Note: the PDK is modified. The flow below ran on IHP SG13G2 with a modified .lib file, in which the cells' delays, pin capacitances and power were randomly rescaled. The results are therefore not those of the original IHP SG13G2. The other PDK files (.lef, .gds, wire RC) are unchanged.

[src/rtl/popcount_scheduler_pkg.sv]
// Shared definitions for the popcount scheduler.
//   state_t  : controller states (IDLE/ISSUE/WAIT/DONE)
//   wrap_inc : round-robin pointer advance, wrapping at n
package popcount_scheduler_pkg;

  typedef enum logic [1:0] {
    IDLE  = 2'd0,
    ISSUE = 2'd1,
    WAIT  = 2'd2,
    DONE  = 2'd3
  } state_t;

  function automatic int wrap_inc(input int idx, input int n);
    return (idx + 1 >= n) ? 0 : idx + 1;
  endfunction

endpackage

[src/rtl/popcount_scheduler_rr_arbiter.sv]
// Combinational round-robin arbiter.
//   req  in  NREQ  request vector
//   ptr  in  IDW   index searched first; search wraps NREQ-1 -> 0
//   en   in  1     when low, no grant is produced
//   gnt  out NREQ  one-hot winner (all zero if none)
//   idx  out IDW   encoded winner index (0 if none)
module rr_arbiter
  import popcount_scheduler_pkg::*;
#(
  parameter int NREQ = 4,
  parameter int IDW  = 2
) (
  input  logic [NREQ-1:0] req,
  input  logic [IDW-1:0]  ptr,
  input  logic            en,
  output logic [NREQ-1:0] gnt,
  output logic [IDW-1:0]  idx
);

  always_comb begin
    logic           found;
    int             j;
    logic [IDW-1:0] jj;
    gnt   = '0;
    idx   = '0;
    found = 1'b0;
    j     = 0;
    jj    = '0;
    for (int i = 0; i < NREQ; i++) begin
      j = int'(ptr) + i;
      if (j >= NREQ) j = j - NREQ;
      jj = IDW'(j);
      if (en && !found && req[jj]) begin
        gnt[jj] = 1'b1;
        idx     = jj;
        found   = 1'b1;
      end
    end
  end

endmodule

[src/rtl/popcount_scheduler.sv]
// Round-robin scheduler sharing one registered popcount datapath among NREQ requesters.
//   clk, rst           clock, synchronous active-high reset
//   req, req_data      per-requester level request and operand (slot i at [i*DW +: DW])
//   gnt                one-hot grant pulse, issued combinationally in IDLE
//   pc_load, pc_a      datapath load strobe and operand
//   pc_q               datapath result, valid the cycle after pc_load
//   rsp_valid/ready    response handshake; rsp_id and rsp_count held while pending
//   busy               high whenever the controller is not IDLE
module popcount_scheduler
  import popcount_scheduler_pkg::*;
#(
  parameter int NREQ = 4,
  parameter int DW   = 8,
  parameter int IDW  = 2,
  parameter int CW   = 4
) (
  input  logic               clk,
  input  logic               rst,
  input  logic [NREQ-1:0]    req,
  input  logic [NREQ*DW-1:0] req_data,
  output logic [NREQ-1:0]    gnt,
  output logic               pc_load,
  output logic [DW-1:0]      pc_a,
  input  logic [CW-1:0]      pc_q,
  output logic               rsp_valid,
  input  logic               rsp_ready,
  output logic [IDW-1:0]     rsp_id,
  output logic [CW-1:0]      rsp_count,
  output logic               busy
);

  state_t          state, state_nxt;
  logic [IDW-1:0]  rr_ptr;
  logic [IDW-1:0]  id_p0;
  logic [IDW-1:0]  win_idx;
  logic [NREQ-1:0] win_gnt;
  logic [DW-1:0]   win_data;
  logic            arb_en;

  // Gating with rst keeps gnt quiet during the reset cycle itself.
  assign arb_en = (state == IDLE) && !rst;

  rr_arbiter #(
    .NREQ(NREQ),
    .IDW (IDW)
  ) u_arb (
    .req(req),
    .ptr(rr_ptr),
    .en (arb_en),
    .gnt(win_gnt),
    .idx(win_idx)
  );

  always_comb begin
    win_data = '0;
    for (int i = 0; i < NREQ; i++) begin
      if (win_gnt[i]) win_data = req_data[i*DW +: DW];
    end
  end

  always_ff @(posedge clk) begin
    if (rst) state <= IDLE;
    else     state <= state_nxt;
  end

  always_comb begin
    state_nxt = state;
    case (state)
      IDLE:    if (|win_gnt) state_nxt = ISSUE;
      ISSUE:   state_nxt = WAIT;
      WAIT:    state_nxt = DONE;
      DONE:    if (rsp_ready) state_nxt = IDLE;
      default: state_nxt = IDLE;
    endcase
  end

  always_comb begin
    gnt       = win_gnt;
    pc_load   = (state == ISSUE);
    rsp_valid = (state == DONE);
    busy      = (state != IDLE);
  end

  // Grant edge: operand goes straight into pc_a, which then holds it until the
  // next grant, so it is stable throughout ISSUE and unchanged elsewhere.
  always_ff @(posedge clk) begin
    if (rst) begin
      rr_ptr    <= '0;
      id_p0     <= '0;
      pc_a      <= '0;
      rsp_id    <= '0;
      rsp_count <= '0;
    end else begin
      if (|win_gnt) begin
        pc_a   <= win_data;
        id_p0  <= win_idx;
        rr_ptr <= IDW'(wrap_inc(int'(win_idx), NREQ));
      end
      // Capture stage: datapath result is valid in WAIT.
      if (state == WAIT) begin
        rsp_count <= pc_q;
        rsp_id    <= id_p0;
      end
    end
  end

endmodule

[config.mk]
export PLATFORM = ihp-sg13g2
export DESIGN_NAME = popcount_scheduler
export DESIGN_NICKNAME = d
export VERILOG_FILES = /design/src/rtl/popcount_scheduler_pkg.sv /design/src/rtl/popcount_scheduler_rr_arbiter.sv /design/src/rtl/popcount_scheduler.sv
export SDC_FILE = /design/constraint.sdc
export NUM_CORES = 1
export LEC_CHECK = 0
export BUFFER_PORTS_ARGS = -buffer_cell sg13g2_buf_2
export CORE_MARGIN = 20
export CORE_UTILIZATION = 55
export CTS_CLUSTER_DIAMETER = 100
export DETAILED_ROUTE_END_ITERATION = 8
export GPL_TIMING_DRIVEN = 0
export LIB_FILES = /design/modified/sg13g2_stdcell_typ_1p20V_25C.lib
export PLACE_DENSITY = 0.87
export SLEW_MARGIN = 20
export SYNTH_ARGS = -nofsm -noshare
export SYNTH_HDL_FRONTEND = slang
export SYNTH_SLANG_ARGS = --single-unit
[constraint.sdc]
create_clock -name clk -period 3.8 [get_ports clk]
set_input_delay 0.76 -clock clk [delete_from_list [all_inputs] [get_ports clk]]
set_output_delay 0.76 -clock clk [all_outputs]
set_load 0.05 [all_outputs]
[ihp-sg13g2_excerpts/config.mk]
# Excerpt of ihp-sg13g2/config.mk
# The design's config.mk overrides what is set with ?=.
export DONT_USE_CELLS += \
sg13g2_lgcp_1 \
sg13g2_sighold \
sg13g2_slgcp_1 \
sg13g2_dfrbp_2
export IO_PLACER_V ?= Metal2
export IO_PLACER_H ?= Metal3
export CORE_MARGIN ?= 17.5
export PLACE_DENSITY ?= 0.65
export MIN_ROUTING_LAYER    ?= Metal2
export MAX_ROUTING_LAYER    ?= Metal5
[ihp-sg13g2_excerpts/tech.lef]
# Excerpt of ihp-sg13g2/lef/sg13g2_tech.lef
LAYER Metal1
  TYPE ROUTING ;
  DIRECTION HORIZONTAL ;
  PITCH 0.42 ;
  WIDTH 0.16 ;
END Metal1
LAYER Metal2
  TYPE ROUTING ;
  DIRECTION VERTICAL ;
  PITCH 0.48 ;
  WIDTH 0.20 ;
END Metal2
LAYER Metal3
  TYPE ROUTING ;
  DIRECTION HORIZONTAL ;
  PITCH 0.42 ;
  WIDTH 0.20 ;
END Metal3
LAYER Metal4
  TYPE ROUTING ;
  DIRECTION VERTICAL ;
  PITCH 0.48 ;
  WIDTH 0.20 ;
END Metal4
LAYER Metal5
  TYPE ROUTING ;
  DIRECTION HORIZONTAL ;
  PITCH 0.42 ;
  WIDTH 0.20 ;
END Metal5
# Excerpt of ihp-sg13g2/lef/sg13g2_stdcell.lef
SITE CoreSite
  CLASS CORE ;
  SIZE 0.48 BY 3.78 ;
END CoreSite
[ihp-sg13g2_excerpts/setRC.tcl]
# Excerpt of ihp-sg13g2/setRC.tcl
# Resistance in kohm and capacitance in pF, per um of wire. Final timing uses extracted values instead.
set_layer_rc -layer Metal2 -resistance 2.53519E-03 -capacitance 1.69121E-04
set_layer_rc -layer Metal3 -resistance 1.54329E-03 -capacitance 1.82832E-04
set_layer_rc -layer Metal4 -resistance 6.31424E-04 -capacitance 1.66454E-04
set_layer_rc -layer Metal5 -resistance 6.84051E-04 -capacitance 8.57431E-05
set_wire_rc -signal -resistance 2.07259E-03 -capacitance 1.73072E-04
set_wire_rc -clock -resistance 2.48603E-03 -capacitance 1.44812E-04
[ihp-sg13g2_excerpts/modified/cells.lib]
/* modified .lib (not the original values) */
/* An excerpt, not the whole library; the values are the modified ones that the flow read. It holds,
   for a selection of cell families, the type with the most instances after synthesis (run 1). Some
   cells of the worst setup path after synthesis (run 1) are included. Some of that path's arcs have
   their delay table, with only the index points near the path's slews and loads. Of an arc's
   conditions, only those that set its delay on the path are kept. Further tables are examples, with
   their first few index points only. Other cells, attributes and tables are omitted. */
/* /design/modified/sg13g2_stdcell_typ_1p20V_25C.lib (modified) */
library (sg13g2_stdcell_typ_1p20V_25C) {
  delay_model : table_lookup;
  capacitive_load_unit (1,pf);
  leakage_power_unit : "1pW";
  time_unit : "1ns";
  voltage_unit : "1V";
  nom_voltage : 1.2;
  power_lut_template (POWER_7x7ds1) {
    variable_1 : input_transition_time;
    variable_2 : total_output_net_capacitance;
  }
  lu_table_template (TIMING_DELAY_7x7ds1) {
    variable_1 : input_net_transition;
    variable_2 : total_output_net_capacitance;
  }
  power_lut_template (passive_POWER_7x1ds1) {
    variable_1 : input_transition_time;
  }
  cell (sg13g2_a21oi_1) {
    area : 9.072;
    cell_leakage_power : 99.595;
    pin (Y) {
      direction : "output";
      function : "!((A1*A2)+B1)";
    }
    pin (A1) {
      direction : "input";
      capacitance : 0.00367698;
    }
    pin (A2) {
      direction : "input";
      capacitance : 0.00372038;
    }
    pin (B1) {
      direction : "input";
      capacitance : 0.00351151;
    }
  }
  cell (sg13g2_a221oi_1) {
    area : 14.5152;
    pin (Y) {
      direction : "output";
      function : "!((A1*A2)+(B1*B2)+C1)";
      timing () {
        related_pin : "A2";
        timing_sense : negative_unate;
        timing_type : combinational;
        when : "(A1 * B1 * !B2 * !C1)";
        cell_rise (TIMING_DELAY_7x7ds1) {
          index_1 ("0.0186, 0.0966");
          index_2 ("0.001, 0.0234, 0.039");
          values ( \
            "0.170814, 0.458322, 0.655933", \
            "0.214399, 0.503716, 0.701626" \
          );
        }
      }
    }
    pin (A1) {
      direction : "input";
      capacitance : 0.00361919;
    }
    pin (A2) {
      direction : "input";
      capacitance : 0.00366301;
    }
    pin (B1) {
      direction : "input";
      capacitance : 0.00356793;
    }
    pin (B2) {
      direction : "input";
      capacitance : 0.00368512;
    }
    pin (C1) {
      direction : "input";
      capacitance : 0.0034842;
    }
  }
  cell (sg13g2_and4_1) {
    area : 14.5152;
    cell_leakage_power : 130.642;
    pin (X) {
      direction : "output";
      function : "(A*B*C*D)";
      timing () {
        related_pin : "A";
        timing_sense : positive_unate;
        timing_type : combinational;
        cell_rise (TIMING_DELAY_7x7ds1) {
          index_1 ("0.0186, 0.0966");
          index_2 ("0.001, 0.0234, 0.039");
          values ( \
            "0.114921, 0.198617, 0.24464", \
            "0.145299, 0.229687, 0.275629" \
          );
        }
      }
    }
    pin (A) {
      direction : "input";
      capacitance : 0.00225128;
    }
    pin (B) {
      direction : "input";
      capacitance : 0.002371;
    }
    pin (C) {
      direction : "input";
      capacitance : 0.00236663;
    }
    pin (D) {
      direction : "input";
      capacitance : 0.00237419;
    }
  }
  cell (sg13g2_buf_4) {
    area : 14.5152;
    pin (X) {
      direction : "output";
      function : "A";
      timing () {
        related_pin : "A";
        timing_sense : positive_unate;
        timing_type : combinational;
        cell_fall (TIMING_DELAY_7x7ds1) {
          index_1 ("0.0186, 0.0966");
          index_2 ("0.001, 0.0936");
          values ( \
            "0.0899202, 0.18237", \
            "0.143777, 0.237679" \
          );
        }
      }
    }
    pin (A) {
      direction : "input";
      capacitance : 0.00314683;
    }
  }
  cell (sg13g2_buf_8) {
    area : 23.5872;
    cell_leakage_power : 353.272;
    pin (X) {
      direction : "output";
      function : "A";
    }
    pin (A) {
      direction : "input";
      capacitance : 0.00728091;
    }
  }
  cell (sg13g2_dfrbpq_1) {
    area : 48.9888;
    cell_leakage_power : 352.256;
    pin (Q) {
      direction : "output";
      function : "IQ";
      timing () {
        related_pin : "CLK";
        timing_sense : non_unate;
        timing_type : rising_edge;
        cell_rise (TIMING_DELAY_7x7ds1) {
          index_1 ("0.0186, 0.0966");
          index_2 ("0.001, 0.0234");
          values ( \
            "0.217274, 0.307963", \
            "0.269497, 0.360986" \
          );
        }
      }
    }
    pin (CLK) {
      direction : "input";
      capacitance : 0.00227114;
      internal_power () {
        rise_power (passive_POWER_7x1ds1) {
          index_1 ("0.0186, 0.0966, 0.174");
          values ( \
            "0.0079537, 0.00767556, 0.00769457" \
          );
        }
      }
    }
    pin (D) {
      direction : "input";
      capacitance : 0.00116409;
    }
    pin (RESET_B) {
      direction : "input";
      capacitance : 0.00417106;
    }
    ff (IQ,IQN) {
      clear : "RESET_B'";
      clocked_on : "CLK";
      next_state : "D";
    }
  }
  cell (sg13g2_inv_1) {
    area : 5.4432;
    cell_leakage_power : 39.692;
    pin (Y) {
      direction : "output";
      function : "!(A)";
      timing () {
        related_pin : "A";
        timing_sense : negative_unate;
        timing_type : combinational;
        cell_rise (TIMING_DELAY_7x7ds1) {
          index_1 ("0.0186, 0.0966, 0.174");
          index_2 ("0.001, 0.0234");
          values ( \
            "0.0265285, 0.109517", \
            "0.0513851, 0.164319", \
            "0.0638025, 0.207729" \
          );
        }
      }
    }
    pin (A) {
      direction : "input";
      capacitance : 0.00298215;
    }
  }
  cell (sg13g2_mux2_1) {
    area : 18.144;
    cell_leakage_power : 147.803;
    pin (X) {
      direction : "output";
      function : "(!S*A0)+(S*A1)";
      timing () {
        related_pin : "A0";
        timing_sense : positive_unate;
        timing_type : combinational;
        cell_fall (TIMING_DELAY_7x7ds1) {
          index_1 ("0.0186, 0.0966");
          index_2 ("0.001, 0.0234, 0.039");
          values ( \
            "0.126341, 0.223101, 0.271821", \
            "0.167418, 0.265595, 0.314558" \
          );
        }
      }
    }
    pin (A0) {
      direction : "input";
      capacitance : 0.00333666;
    }
    pin (A1) {
      direction : "input";
      capacitance : 0.00346153;
    }
    pin (S) {
      direction : "input";
      capacitance : 0.00606037;
    }
  }
  cell (sg13g2_nand2_1) {
    area : 7.2576;
    cell_leakage_power : 58.4968;
    pin (Y) {
      direction : "output";
      function : "!(A*B)";
      timing () {
        related_pin : "B";
        timing_sense : negative_unate;
        timing_type : combinational;
        cell_fall (TIMING_DELAY_7x7ds1) {
          index_1 ("0.174, 0.3294, 0.6408, 1.263");
          index_2 ("0.001, 0.0234");
          values ( \
            "0.0784095, 0.208141", \
            "0.0978731, 0.262441", \
            "0.123729, 0.346933", \
            "0.160469, 0.471856" \
          );
        }
      }
      internal_power () {
        related_pin : "B";
        rise_power (POWER_7x7ds1) {
          index_1 ("0.0186, 0.0966, 0.174");
          index_2 ("0.001, 0.0234, 0.039");
          values ( \
            "0.00117007, 0.00125857, 0.00124377", \
            "0.00107857, 0.00117692, 0.00118003", \
            "0.00114835, 0.00113993, 0.00116218" \
          );
        }
      }
    }
    pin (A) {
      direction : "input";
      capacitance : 0.0026262;
    }
    pin (B) {
      direction : "input";
      capacitance : 0.00271009;
    }
  }
  cell (sg13g2_nor2_1) {
    area : 7.2576;
    cell_leakage_power : 83.7527;
    pin (Y) {
      direction : "output";
      function : "!(A+B)";
      timing () {
        related_pin : "A";
        timing_sense : negative_unate;
        timing_type : combinational;
        cell_rise (TIMING_DELAY_7x7ds1) {
          index_1 ("0.0186, 0.0966, 0.174, 0.3294");
          index_2 ("0.0234, 0.039, 0.0648, 0.108");
          values ( \
            "0.224792, 0.341505, 0.534143, 0.856804", \
            "0.265252, 0.382357, 0.575775, 0.898843", \
            "0.300555, 0.419154, 0.612698, 0.936069", \
            "0.362653, 0.489594, 0.687532, 1.0119" \
          );
        }
      }
      internal_power () {
        related_pin : "B";
        rise_power (POWER_7x7ds1) {
          index_1 ("0.0186, 0.0966");
          index_2 ("0.001, 0.0234");
          values ( \
            "0.00152439, 0.00180951", \
            "0.00146746, 0.00163666" \
          );
        }
      }
    }
    pin (A) {
      direction : "input";
      capacitance : 0.00270621;
    }
    pin (B) {
      direction : "input";
      capacitance : 0.00259796;
    }
  }
  cell (sg13g2_o21ai_1) {
    area : 9.072;
    cell_leakage_power : 134.238;
    pin (Y) {
      direction : "output";
      function : "!((A1+A2)*B1)";
      timing () {
        related_pin : "A1";
        timing_sense : negative_unate;
        timing_type : combinational;
        cell_rise (TIMING_DELAY_7x7ds1) {
          index_1 ("0.0186, 0.0966");
          index_2 ("0.001, 0.0234, 0.039");
          values ( \
            "0.0775361, 0.259407, 0.383941", \
            "0.110604, 0.296997, 0.42186" \
          );
        }
      }
    }
    pin (A1) {
      direction : "input";
      capacitance : 0.00377614;
    }
    pin (A2) {
      direction : "input";
      capacitance : 0.00374147;
    }
    pin (B1) {
      direction : "input";
      capacitance : 0.00359479;
    }
  }
  cell (sg13g2_or4_1) {
    area : 14.5152;
    cell_leakage_power : 73.2243;
    pin (X) {
      direction : "output";
      function : "(A+B+C+D)";
      timing () {
        related_pin : "A";
        timing_sense : positive_unate;
        timing_type : combinational;
        cell_rise (TIMING_DELAY_7x7ds1) {
          index_1 ("0.0186, 0.0966, 0.174");
          index_2 ("0.001, 0.0234");
          values ( \
            "0.06755, 0.137191", \
            "0.11063, 0.180118", \
            "0.140399, 0.211122" \
          );
        }
      }
    }
    pin (A) {
      direction : "input";
      capacitance : 0.00295015;
    }
    pin (B) {
      direction : "input";
      capacitance : 0.00284675;
    }
    pin (C) {
      direction : "input";
      capacitance : 0.0028094;
    }
    pin (D) {
      direction : "input";
      capacitance : 0.00271581;
    }
  }
  cell (sg13g2_tiehi) {
    area : 7.2576;
    cell_leakage_power : 52.2595;
    pin (L_HI) {
      direction : "output";
      function : "1";
    }
  }
}
# results with the modified .lib
Word-level counts from Yosys, hierarchy flattened

Index checks and enable logic that the tools add are counted.

Add/sub/neg operators: 8
$lt $le $gt $ge: 13
Equal/unequal tests: 5
Multiplexer cells: 39
Bitwise operators: 3
Reductions and logical operators: 20

Operators by type and width:

| kind                  | count |
|---|---|
| $mux W8               | 4 |
| $mux W2               | 11 |
| $mux W4               | 4 |
| $ge A3 B3 Y1 const B  | 4 |
| $logic_and A1 B1 Y1   | 12 |
| $lt A2 B3 Y1 const B  | 4 |
| $or A4 B4 Y4          | 3 |
| $mux W1               | 11 |
| $bmux W1 S2           | 4 |
| $demux W1 S2          | 4 |
| $ge A2 B1 Y1 const B  | 4 |
| $pmux W2 S4           | 1 |
| $sub A2 B1 Y2 const B | 4 |
| $add A2 B1 Y3 const B | 2 |
| $add A2 B2 Y3 const B | 2 |
| $eq A2 B2 Y1 const B  | 2 |
| $logic_not A1 Y1      | 4 |
| $ne A2 B1 Y1 const B  | 2 |
| $reduce_or A4 Y1      | 1 |
| $ge A2 B3 Y1 const B  | 1 |
| $eq A2 B1 Y1 const B  | 1 |
| $logic_not A2 Y1      | 1 |
| $reduce_and A2 Y1     | 1 |
| $reduce_bool A2 Y1    | 1 |

Register bits: 20
Input port bits: 43
Output and inout port bits: 21

Logic depth before layout (Yosys ltp)

Gate-level depths: netlist (run 1).

Word-level depth: 22
Gate-level depth with buffers: 10
Gate-level depth less buffers: 6

By module

From an unflattened synthesis (run 1), not the netlist that was laid out.

Cell total of the unflattened synthesis: 185
Area total of the unflattened synthesis: 2,725.1 um2

Modules (own cells, without submodules):

| module             | times used | cells each | area an instance (um2) | sequential area each (um2) |
|---|---|---|---|---|
| popcount_scheduler | 1          | 140        | 2,246.2                | 979.8 |
| rr_arbiter         | 1          | 45         | 478.9                  | 0.0 |

Worst setup path before layout (run 1)

No wires, ideal clock.

Kind: input -> output
Start point: input req[0]
End point: output gnt[3]
Arrival: 2.146 ns
Path slack: 0.894 ns
Stages on the path: 5
Path buffers: 1
Cell sequence: buf_4 mux2_1 a221oi_1 nand2_1 nor2_1

Cells in the longest elaborated chain, start to end: 16
Elaborated cells on any way between the ends: 28
Classes of those cells: mux (15); bitwise (3); reduce/logical (10)

Ends and longest elaborated chain:

| element                          | RTL line                            | source |
|---|---|---|
| start, declared                  | popcount_scheduler.sv:19            | `input logic [NREQ-1:0] req,` |
| $bmux W1 S2                      | popcount_scheduler_rr_arbiter.sv:33 | `if (en && !found && req[jj]) begin` |
| $mux W1 (not written as such)    | popcount_scheduler_rr_arbiter.sv:33 |  |
| $logic_and A1 B1 Y1              | popcount_scheduler_rr_arbiter.sv:33 |  |
| $mux W1                          | popcount_scheduler_rr_arbiter.sv:33 |  |
| $logic_not A1 Y1                 | popcount_scheduler_rr_arbiter.sv:33 |  |
| $logic_and A1 B1 Y1 (2 in a row) | popcount_scheduler_rr_arbiter.sv:33 |  |
| $mux W1                          | popcount_scheduler_rr_arbiter.sv:33 |  |
| $logic_not A1 Y1                 | popcount_scheduler_rr_arbiter.sv:33 |  |
| $logic_and A1 B1 Y1 (2 in a row) | popcount_scheduler_rr_arbiter.sv:33 |  |
| $mux W1                          | popcount_scheduler_rr_arbiter.sv:33 |  |
| $logic_not A1 Y1                 | popcount_scheduler_rr_arbiter.sv:33 |  |
| $logic_and A1 B1 Y1 (2 in a row) | popcount_scheduler_rr_arbiter.sv:33 |  |
| $mux W4 *                        | popcount_scheduler_rr_arbiter.sv:33 |  |
| end, declared                    | popcount_scheduler.sv:21            | `output logic [NREQ-1:0] gnt,` |

Every way passes the cells marked *; elsewhere a longest branch is shown, timed or not. The select of a mux whose other input is x is not followed.

Worst setup path after layout (run 1)

Start point: input req[2]
End point: output gnt[3]

The elaborated chain is that of the path after synthesis.

Cells and area after synthesis (run 1), for the excerpt's cell types

Instances and area:

| cell             | count | area (um2) |
|---|---|---|
| nand2_1          | 25    | 181.4 |
| dfrbpq_1         | 20    | 979.8 |
| nor2_1           | 19    | 137.9 |
| o21ai_1          | 15    | 136.1 |
| a21oi_1          | 11    | 99.8 |
| and4_1           | 8     | 116.1 |
| a221oi_1         | 5     | 72.6 |
| buf_8            | 4     | 94.3 |
| inv_1            | 4     | 21.8 |
| buf_4            | 3     | 43.5 |
| mux2_1           | 2     | 36.3 |
| or4_1            | 2     | 29.0 |
| tiehi            | 1     | 7.3 |
| other types (19) | 67    | 801.6 |
| all cells        | 186   | 2,757.5 |

Slew, load and delay along the worst setup path after synthesis (run 1)

No wires, ideal clock.

Kind: input -> output
Input arrival: 0.7600 ns

Arcs:

| cell     | arc   | edge in and out | input slew (ns) | fanout | output load (pF) | cell delay (ns) | output arrival (ns) |
|---|---|---|---|---|---|---|---|
| buf_4    | A->X  | fall->fall      | 0.0000          | 10     | 0.0272           | 0.1032          | 0.8632 |
| mux2_1   | A0->X | fall->fall      | 0.0503          | 1      | 0.0036           | 0.1544          | 1.0175 |
| a221oi_1 | A2->Y | fall->rise      | 0.0487          | 9      | 0.0224           | 0.4630          | 1.4805 |
| nand2_1  | B->Y  | rise->fall      | 0.4953          | 3      | 0.0094           | 0.1848          | 1.6653 |
| nor2_1   | A->Y  | fall->rise      | 0.1309          | 1      | 0.0500           | 0.4812          | 2.1465 |

Arrival: 2.1465 ns
Data required time: 3.0400 ns
Path slack: 0.8935 ns

# results with the modified .lib
==> out/metrics.yaml, run 1 <==
outcome: "complete, no violations"
wl_per_cell_um: 23.84
postCtsSetupRepairBufs: 0
finalWorstSetupSlack_ps: 473.2
chipHeight_um: 110.8
num_rows: 18
grt_pass1_vias: 1608
coreArea_um2: 4801
drcViolationCount: 0
clk_latency_ps: 280
dr_total_vias: 1604
wl_metal2_mm: 3.876
reg2regPathDepth: 12
cts_resized: 0
syn-cell-area_um2: 2758
grt_pass1_wl_mm: 10.63
nWellTaps: 0
hold_path.class: "reg -> reg"
synth.avg_cell_area_um2: 14.83
r2r_slack_ps: 770
path_clk_slew_ps: 50
gp_congestion: 0.5470
dpl.hpwl_mm: 5.755
peakVddDrop_uv: 976.1
crit_path_end_kind: "primary output"
io-pin-count: 64
die_area_um2: 12280
hold_viol: 0
instances_no_fill: 285
gr-total-overflow: 0
antenna_found_initial: 0
first_iter_violations: 77
start_util_pct: 57.45
tns_ps: 0
io_buffers: 62
routed_wl_mm: 6.793
num_antenna_cells: 0
whs_ps: 425.0
cts.path.max_buffers: 2
grt_max_degree: 9
worstReg2RegEnd: "pc_a[2]"
design_area_um2: 3625
metal3WireLength_mm: 2.696
pwr_density_cell_nw_per_um2: 163.8
grtUsageTotal_pct: 7.802
drv_fanout: 0
area_growth_pct: 31.45
numCtsBuffers: 5
maxSlewHeadroom_pct: 87.24
yosysUniqueCellTypes: 32
dpl_cell_area_um2: 3553
critical_path_required_ps: 3040
layout-drive-gt1-share_pct: 33.33
clockRootBuffer: "buf_4"
die_w_um: 110.8
pre_cts_ws_ps: 361.6
maxCapViolCount: 0
routed.top_layer: "Metal4"
ys.flop_type: "dfrbpq_1"
min_period_over_period_pct: 87.55
drtPass1Iterations: 4
ys_ff_latch: 20
worstMarginPinSlew_ps: 319.8
synthCells: 186
rsz0062_at_grt: "no"
min_period_ps: 3327
hold_depth: 2
n_fill_cell: 237
p_leak_nw: 74.85
whs_endpoint: "rsp_count[3]"
holdBufCountCts: 0
maxSlewViolCount: 0
ys_seq_area_share_pct: 35.53
cts_tree: "done"
cp.arrival_ps: 2570
power_mw: 0.5939
dp.cells: 280
fin_util_pct: 75.51
reg2reg_from: "rr_ptr[1]"
clkSinkCount: 20
nets: 330
ant_nets: 0
routed-wl-metal4_um: 220
hp-start: "rsp_count[3]"
criticalPathCategory: "in -> out"
worstPathMaxFanout: 8
skew_ps: 3.114
htreeDepth: 2
fmax_ghz: 0.3006
yosysWarnings: 1
startpoint_type: "primary input"
vias_per_cell: 5.628
finalSetupViolCount: 0
## logic make-up (layout without fill, tap and decap cells)
| family | count (synthesis) | after routing | synth area share, % |
|---|---|---|---|
| and+or+nand+nor | 98 | 98 | 35.99 |
| DFF | 20 | 20 | 35.53 |
| buffers and inverters | 20 | 100 | 9.804 |
| AOI/OAI and AO/OA | 45 | 45 | 17.09 |
| other | 1 | 20 | 0.2632 |
| muxes | 2 | 2 | 1.316 |
## layer usage
metal | GRT usage, % | up-vias
Metal5 | 0 | -
Metal4 | 0 | 0
Metal3 | 10.35 | 46
Metal2 | 22.53 | 699
Metal1 | - | 859
## cell usage after synthesis (5+ instances only)
library cell / count / area (um2)
dfrbpq_1: 20 / 979.8
and4_1: 8 / 116.1
nand2_1: 25 / 181.4
nor2_1: 19 / 137.9
a21oi_1: 11 / 99.79
nor3_2: 10 / 163.3
o21ai_1: 15 / 136.1
a22oi_1: 10 / 108.5
a221oi_1: 5 / 72.58
and3_1: 8 / 101.6
nor2b_1: 7 / 63.50
## cells in the final DEF, fill, tap and decap left out, drive strengths merged
cell / instances
and4: 8
and2: 2
a21oi: 13
or2: 1
or4: 2
dfrbpq: 20
a221oi: 5
nor2b: 7
buf: 95
or3: 2
mux2: 2
nand2b: 4
nor3: 11
nor2: 21
a21o: 2
nand4: 2
nand3: 4
nor4: 1
tiehi: 20
nand2: 25
a22oi: 10
inv: 5
o21ai: 15
and3: 8
## critical path, stage by stage
cell and delay [ps]:
buf_2 110, buf_8 120, buf_1 200, mux2_1 210, a221oi_1 320, buf_1 310, nand2_1 160, nor2_1 130
buf_2 250
## final cells by class
| cell class | instances | area [um2] | share of cell area, % |
|---|---|---|---|
| Sequential cell | 20 | 979.8 | 27.03 |
| Buffer | 15 | 241.3 | 6.657 |
| Multi-Input combinational cell | 145 | 1501 | 41.39 |
| Inverter | 5 | 29.03 | 0.8008 |
| Tie cell | 20 | 145.2 | 4.004 |
| Clock buffer | 5 | 72.58 | 2.002 |
| Timing Repair Buffer | 75 | 656.8 | 18.12 |
## power by group
group,internal [mW],switching (mW)
registers,0.240,0.0119
logic,0.0865,0.181
clock network,0.0350,0.0394
## state kept, by name, summed over array words and instances (netlist names)
| register | cells |
|---|---|
| rsp_id | 2 |
| pc_a | 8 |
| rr_ptr | 2 |
| id_p0 | 2 |
| rsp_count | 4 |
| state | 2 |
## worst max-delay path by stage
stage,start,end
final,req[2],gnt[3]
after global routing,rr_ptr[1],gnt[3]
after CTS,req[2],gnt[3]
after detailed placement,req[2],pc_a[2]
after global placement,req[0],gnt[3]
after floorplan,req[0],gnt[3]
No activity file was read; power rests on OpenSTA's default activity.
==> inputs of run 2 (changes only) <==
PLACE_DENSITY = 0.91   (was 0.87)
SLEW_MARGIN = default   (was 20)
# results with the modified .lib
==> out/metrics.yaml, run 2 (synthesis results as in run 1) <==
outcome: "complete, no violations"
fmax_ghz: 0.3031
largest-register: "pc_a"
p_leak_nw: 73.07
peakVddDrop_uv: 2047
grt_max_degree: 9
area_growth_pct: 31.45
dpl_cell_area_um2: 3553
fin_util_pct: 75.51
startpoint_type: "primary input"
grt_use_metal2_pct: 21.30
cp-startpoint: "req[2]"
whs_ps: 431.6
numCtsBuffers: 5
dr_total_vias: 1625
r2r_slack_ps: 740
gp_congestion: 0.5422
die_area_um2: 12280
critical_path_required_ps: 3040
cts_resized: 0
cp.arrival_ps: 2540
vias_per_cell: 5.702
maxSlewHeadroom_pct: 85.58
drv_fanout: 0
metal4_usage_pct: 0
skew_ps: 5.655
reg_top3: "pc_a x8, rsp_count x4"
io-pin-count: 64
path_clk_slew_ps: 50
tns_ps: 0
routed_wl_mm: 6.847
antenna_found_initial: 0
final_cell_mix: "66 x buf_2, 25 x nand2_1, 20 x dfrbpq_1, 20 x tiehi, 19 x nor2_1"
crit_path_end_kind: "primary output"
dpl.hpwl_mm: 5.665
hold_path.class: "reg -> reg"
die_w_um: 110.8
coreArea_um2: 4801
holdBufCountCts: 0
layout.cells.most_common: "buf_2"
postCtsSetupRepairBufs: 0
chipHeight_um: 110.8
endpoint: "gnt[3]"
clockRootBuffer: "buf_4"
criticalPathCategory: "in -> out"
layout-drive-gt1-share_pct: 33.33
cts.path.max_buffers: 2
reg2reg_from: "rr_ptr[1]"
htreeDepth: 2
busiest_layer: "Metal2"
min_period_over_period_pct: 86.83
clkSinkCount: 20
design_area_um2: 3625
maxSlewViolCount: 0
clk_latency_ps: 270
largest_reg_flops: 8
nets: 330
drtPass1Iterations: 5
maxCapViolCount: 0
cts_tree: "done"
wl_per_cell_um: 24.02
drcViolationCount: 0
reg2regPathDepth: 12
first_iter_violations: 116
num_antenna_cells: 0
min_period_ps: 3300
worstReg2RegEnd: "pc_a[0]"
grt_use_metal3_pct: 11.06
rsz0062_at_grt: "no"
hold_viol: 0
ant_nets: 0
grtUsageTotal_pct: 7.743
grt_pass1_vias: 1659
grt_pass1_wl_mm: 10.67
finalSetupViolCount: 0
start_util_pct: 57.45
num_rows: 18
worstMarginPinSlew_ps: 361.5
pwr_density_cell_nw_per_um2: 163.9
gr-total-overflow: 0
nWellTaps: 0
io_buffers: 62
worstPathMaxFanout: 8
==> run 2: cell counts in the layout (fill, tap and decap cells not counted) <==
No cell type changed its count.
==> run 2: routing by layer <==
metal / wire [um] / up-vias
Metal5: 0 / -
Metal2: 3822 / 716
Metal4: 169 / 0
Metal1: - / 859
Metal3: 2855 / 50
==> run 2: worst min-delay path by stage <==
stage / slack (ps) / to / start / depth (start not counted)
final: 430 / rsp_count[1] / rsp_count[1] / 2
after global routing: 470 / rsp_id[0] / rsp_id[0] / 2
after CTS: 440 / rsp_count[1] / rsp_count[1] / 2
after detailed placement: 420 / rsp_count[1] / rsp_count[1] / 2
after global placement: 400 / rsp_id[0] / id_p0[0] / 2
after floorplan: 380 / rsp_id[0] / id_p0[0] / 2
==> run 2: layout make-up <==
type,count,area [um2]
multi-input combinational,145,1501
fill,238,1176
sequential,20,979.8
timing repair buffer,75,656.8
buffer,15,241.3
tie,20,145.2
clock buffer,5,72.58
inverter,5,29.03
==> run 2: power breakdown <==
group / internal [mW] / switching (mW) / total [mW]
registers: 0.240 / 0.0113 / 0.251
clock network: 0.0351 / 0.0414 / 0.0765
logic: 0.0866 / 0.180 / 0.267
total: 0.361 / 0.233 / 0.594
==> run 2: worst max-delay path: stages <==
cell	delay, ps
buf_2	110
buf_8	120
buf_1	190
mux2_1	210
a221oi_1	300
buf_1	310
nand2_1	150
nor2_1	130
buf_2	260
==> run 2: per-stage QoR <==
stage / worst slack, ps / std cells / power [mW]
final: 500.5 / 285 / 0.5941
after global routing: 334.4 / 285 / 0.6287
after CTS: 509.1 / 285 / 0.5951
after detailed placement: 372.1 / 280 / 0.5203
after global placement: 603.6 / 267 / 0.5061
after floorplan: 893.5 / 205 / 0.4444
==> inputs of run 3 (changes only) <==
CORE_ASPECT_RATIO = 1.1   (was default)
# results with the modified .lib
==> out/metrics.yaml, run 3 (synthesis results as in run 1) <==
crit_chain: "buf_2 > buf_8 > buf_1 > mux2_1 > a221oi_1 > buf_1 > nand2_1 > nor2_1 > buf_2"
cp.arrival_ps: 2560
endpoint: "gnt[3]"
coreArea_um2: 4572
die_w_um: 107.5
grtUsageTotal_pct: 8.278
nWellTaps: 0
critPathSlowestCell: "buf_1"
r2r_slack_ps: 780
final_cell_mix: "71 x buf_2, 25 x nand2_1, 20 x dfrbpq_1, 20 x tiehi, 19 x nor2_1"
die_area_um2: 12290
critical_path_required_ps: 3040
drtPass1Iterations: 4
cts_resized: 0
layout.cells.most_common: "buf_2"
numCtsBuffers: 5
clockRootBuffer: "buf_2"
skew_ps: 12.88
layout-drive-gt1-share_pct: 33.33
cts_tree: "done"
path_clk_slew_ps: 70
num_antenna_cells: 0
area_growth_pct: 30.46
num_rows: 18
wl_per_cell_um: 24.72
chipHeight_um: 114.3
htreeDepth: 2
dr_total_vias: 1630
finalSetupViolCount: 0
grt_pass1_wl_mm: 10.81
worst-path-buf-inv: 5
largest_reg_flops: 8
seqPwrFrac_pct: 43.4
vias_per_cell: 5.719
cts.path.max_buffers: 2
p_sw_mw: 0.2312
reg2regPathDepth: 12
worstPathMaxFanout: 8
holdBufCountCts: 0
drcViolationCount: 0
rsz0062_at_grt: "no"
clk_latency_ps: 280
clkSinkCount: 20
postCtsSetupRepairBufs: 0
reg_top3: "pc_a x8, rsp_count x4"
antenna_found_initial: 0
p_leak_nw: 60.92
dpl.hpwl_mm: 5.897
startpoint_type: "primary input"
hold_path.class: "reg -> reg"
maxSlewViolCount: 0
worstMarginPinSlew_ps: 360.0
p_int_mw: 0.3437
power_frac_clock_pct: 10.0
crit_path_end_kind: "primary output"
hold_viol: 0
io-pin-count: 64
pwr_density_cell_nw_per_um2: 159.8
criticalPathCategory: "in -> out"
maxCapViolCount: 0
switching_share_pct: 40.22
fin_util_pct: 78.69
start_util_pct: 60.32
nets: 330
ant_nets: 0
drv_fanout: 0
whs_ps: 430.9
cp-startpoint: "req[2]"
peakVddDrop_uv: 1643
first_iter_violations: 133
tns_ps: 0
worstReg2RegEnd: "pc_a[1]"
p_comb_share_pct: 46.6
path_depth: 9
critical_path.top_delay_family: "buffers and inverters"
largest-register: "pc_a"
slowest_delay_ps: 320
gp_congestion: 0.5330
maxSlewHeadroom_pct: 85.64
routed_wl_mm: 7.044
min_period_over_period_pct: 87.33
grt_pass1_vias: 1593
reg2reg_from: "rr_ptr[1]"
gr-total-overflow: 0
min_period_ps: 3319
io_buffers: 62
fmax_ghz: 0.3013
outcome: "complete, no violations"
grt_max_degree: 9
[run 3: power groups by stage]
| stage | registers (mW) | clock network [mW] | logic, mW |
|---|---|---|---|
| floorplan | 0.294 | 0 | 0.151 |
| global placement | 0.253 | 0 | 0.254 |
| detailed placement | 0.254 | 0 | 0.267 |
| CTS | 0.250 | 0.0594 | 0.268 |
| global route | 0.251 | 0.0677 | 0.292 |
| finish | 0.249 | 0.0577 | 0.268 |
[run 3: worst min path at each step]
stage	from	endpoint	slack (ps)	depth (start not counted)
after global placement	id_p0[0]	rsp_id[0]	390	2
final	rsp_count[2]	rsp_count[2]	430	2
after floorplan	id_p0[0]	rsp_id[0]	380	2
after CTS	rsp_count[2]	rsp_count[2]	440	2
after global routing	rsp_count[3]	rsp_count[3]	460	2
after detailed placement	rsp_count[2]	rsp_count[2]	410	2
[run 3: worst register-to-register path, stage delays in order (launching register included)]
cell	delay (ps)
dfrbpq_1	380
mux2_1	280
or4_1	210
a221oi_1	240
buf_2	220
buf_1	270
or4_1	160
buf_8	110
buf_1	270
buf_16	210
buf_1	260
nor2_1	120
nor3_2	100
[run 3: final cells by class]
type | instances | area (um2)
multi-input cells | 145 | 1501
flip-flops and latches | 20 | 979.8
fillers | 228 | 974.3
repair buffers | 75 | 656.8
plain buffers | 15 | 241.3
tie cells | 20 | 145.2
clock buffers | 5 | 45.36
inverters | 5 | 29.03
[run 3: layer usage]
metal | share of wire (%) | routed length (um) | vias up | track usage, %
Metal1 | - | - | 859 | -
Metal2 | 57 | 4006 | 725 | 22.41
Metal3 | 40 | 2809 | 46 | 11.97
Metal4 | 3.2 | 228 | 0 | 0
Metal5 | 0 | 0 | - | 0
[run 3: stage by stage]
step,area [um2],setup WS [ps],power (mW),instances
after global routing,3598,249.0,0.6102,285
after CTS,3598,484.0,0.5773,285
after global placement,3458,562.5,0.5067,267
after floorplan,2896,893.5,0.4444,205
after detailed placement,3553,350.4,0.5215,280
final,3598,481.4,0.5749,285
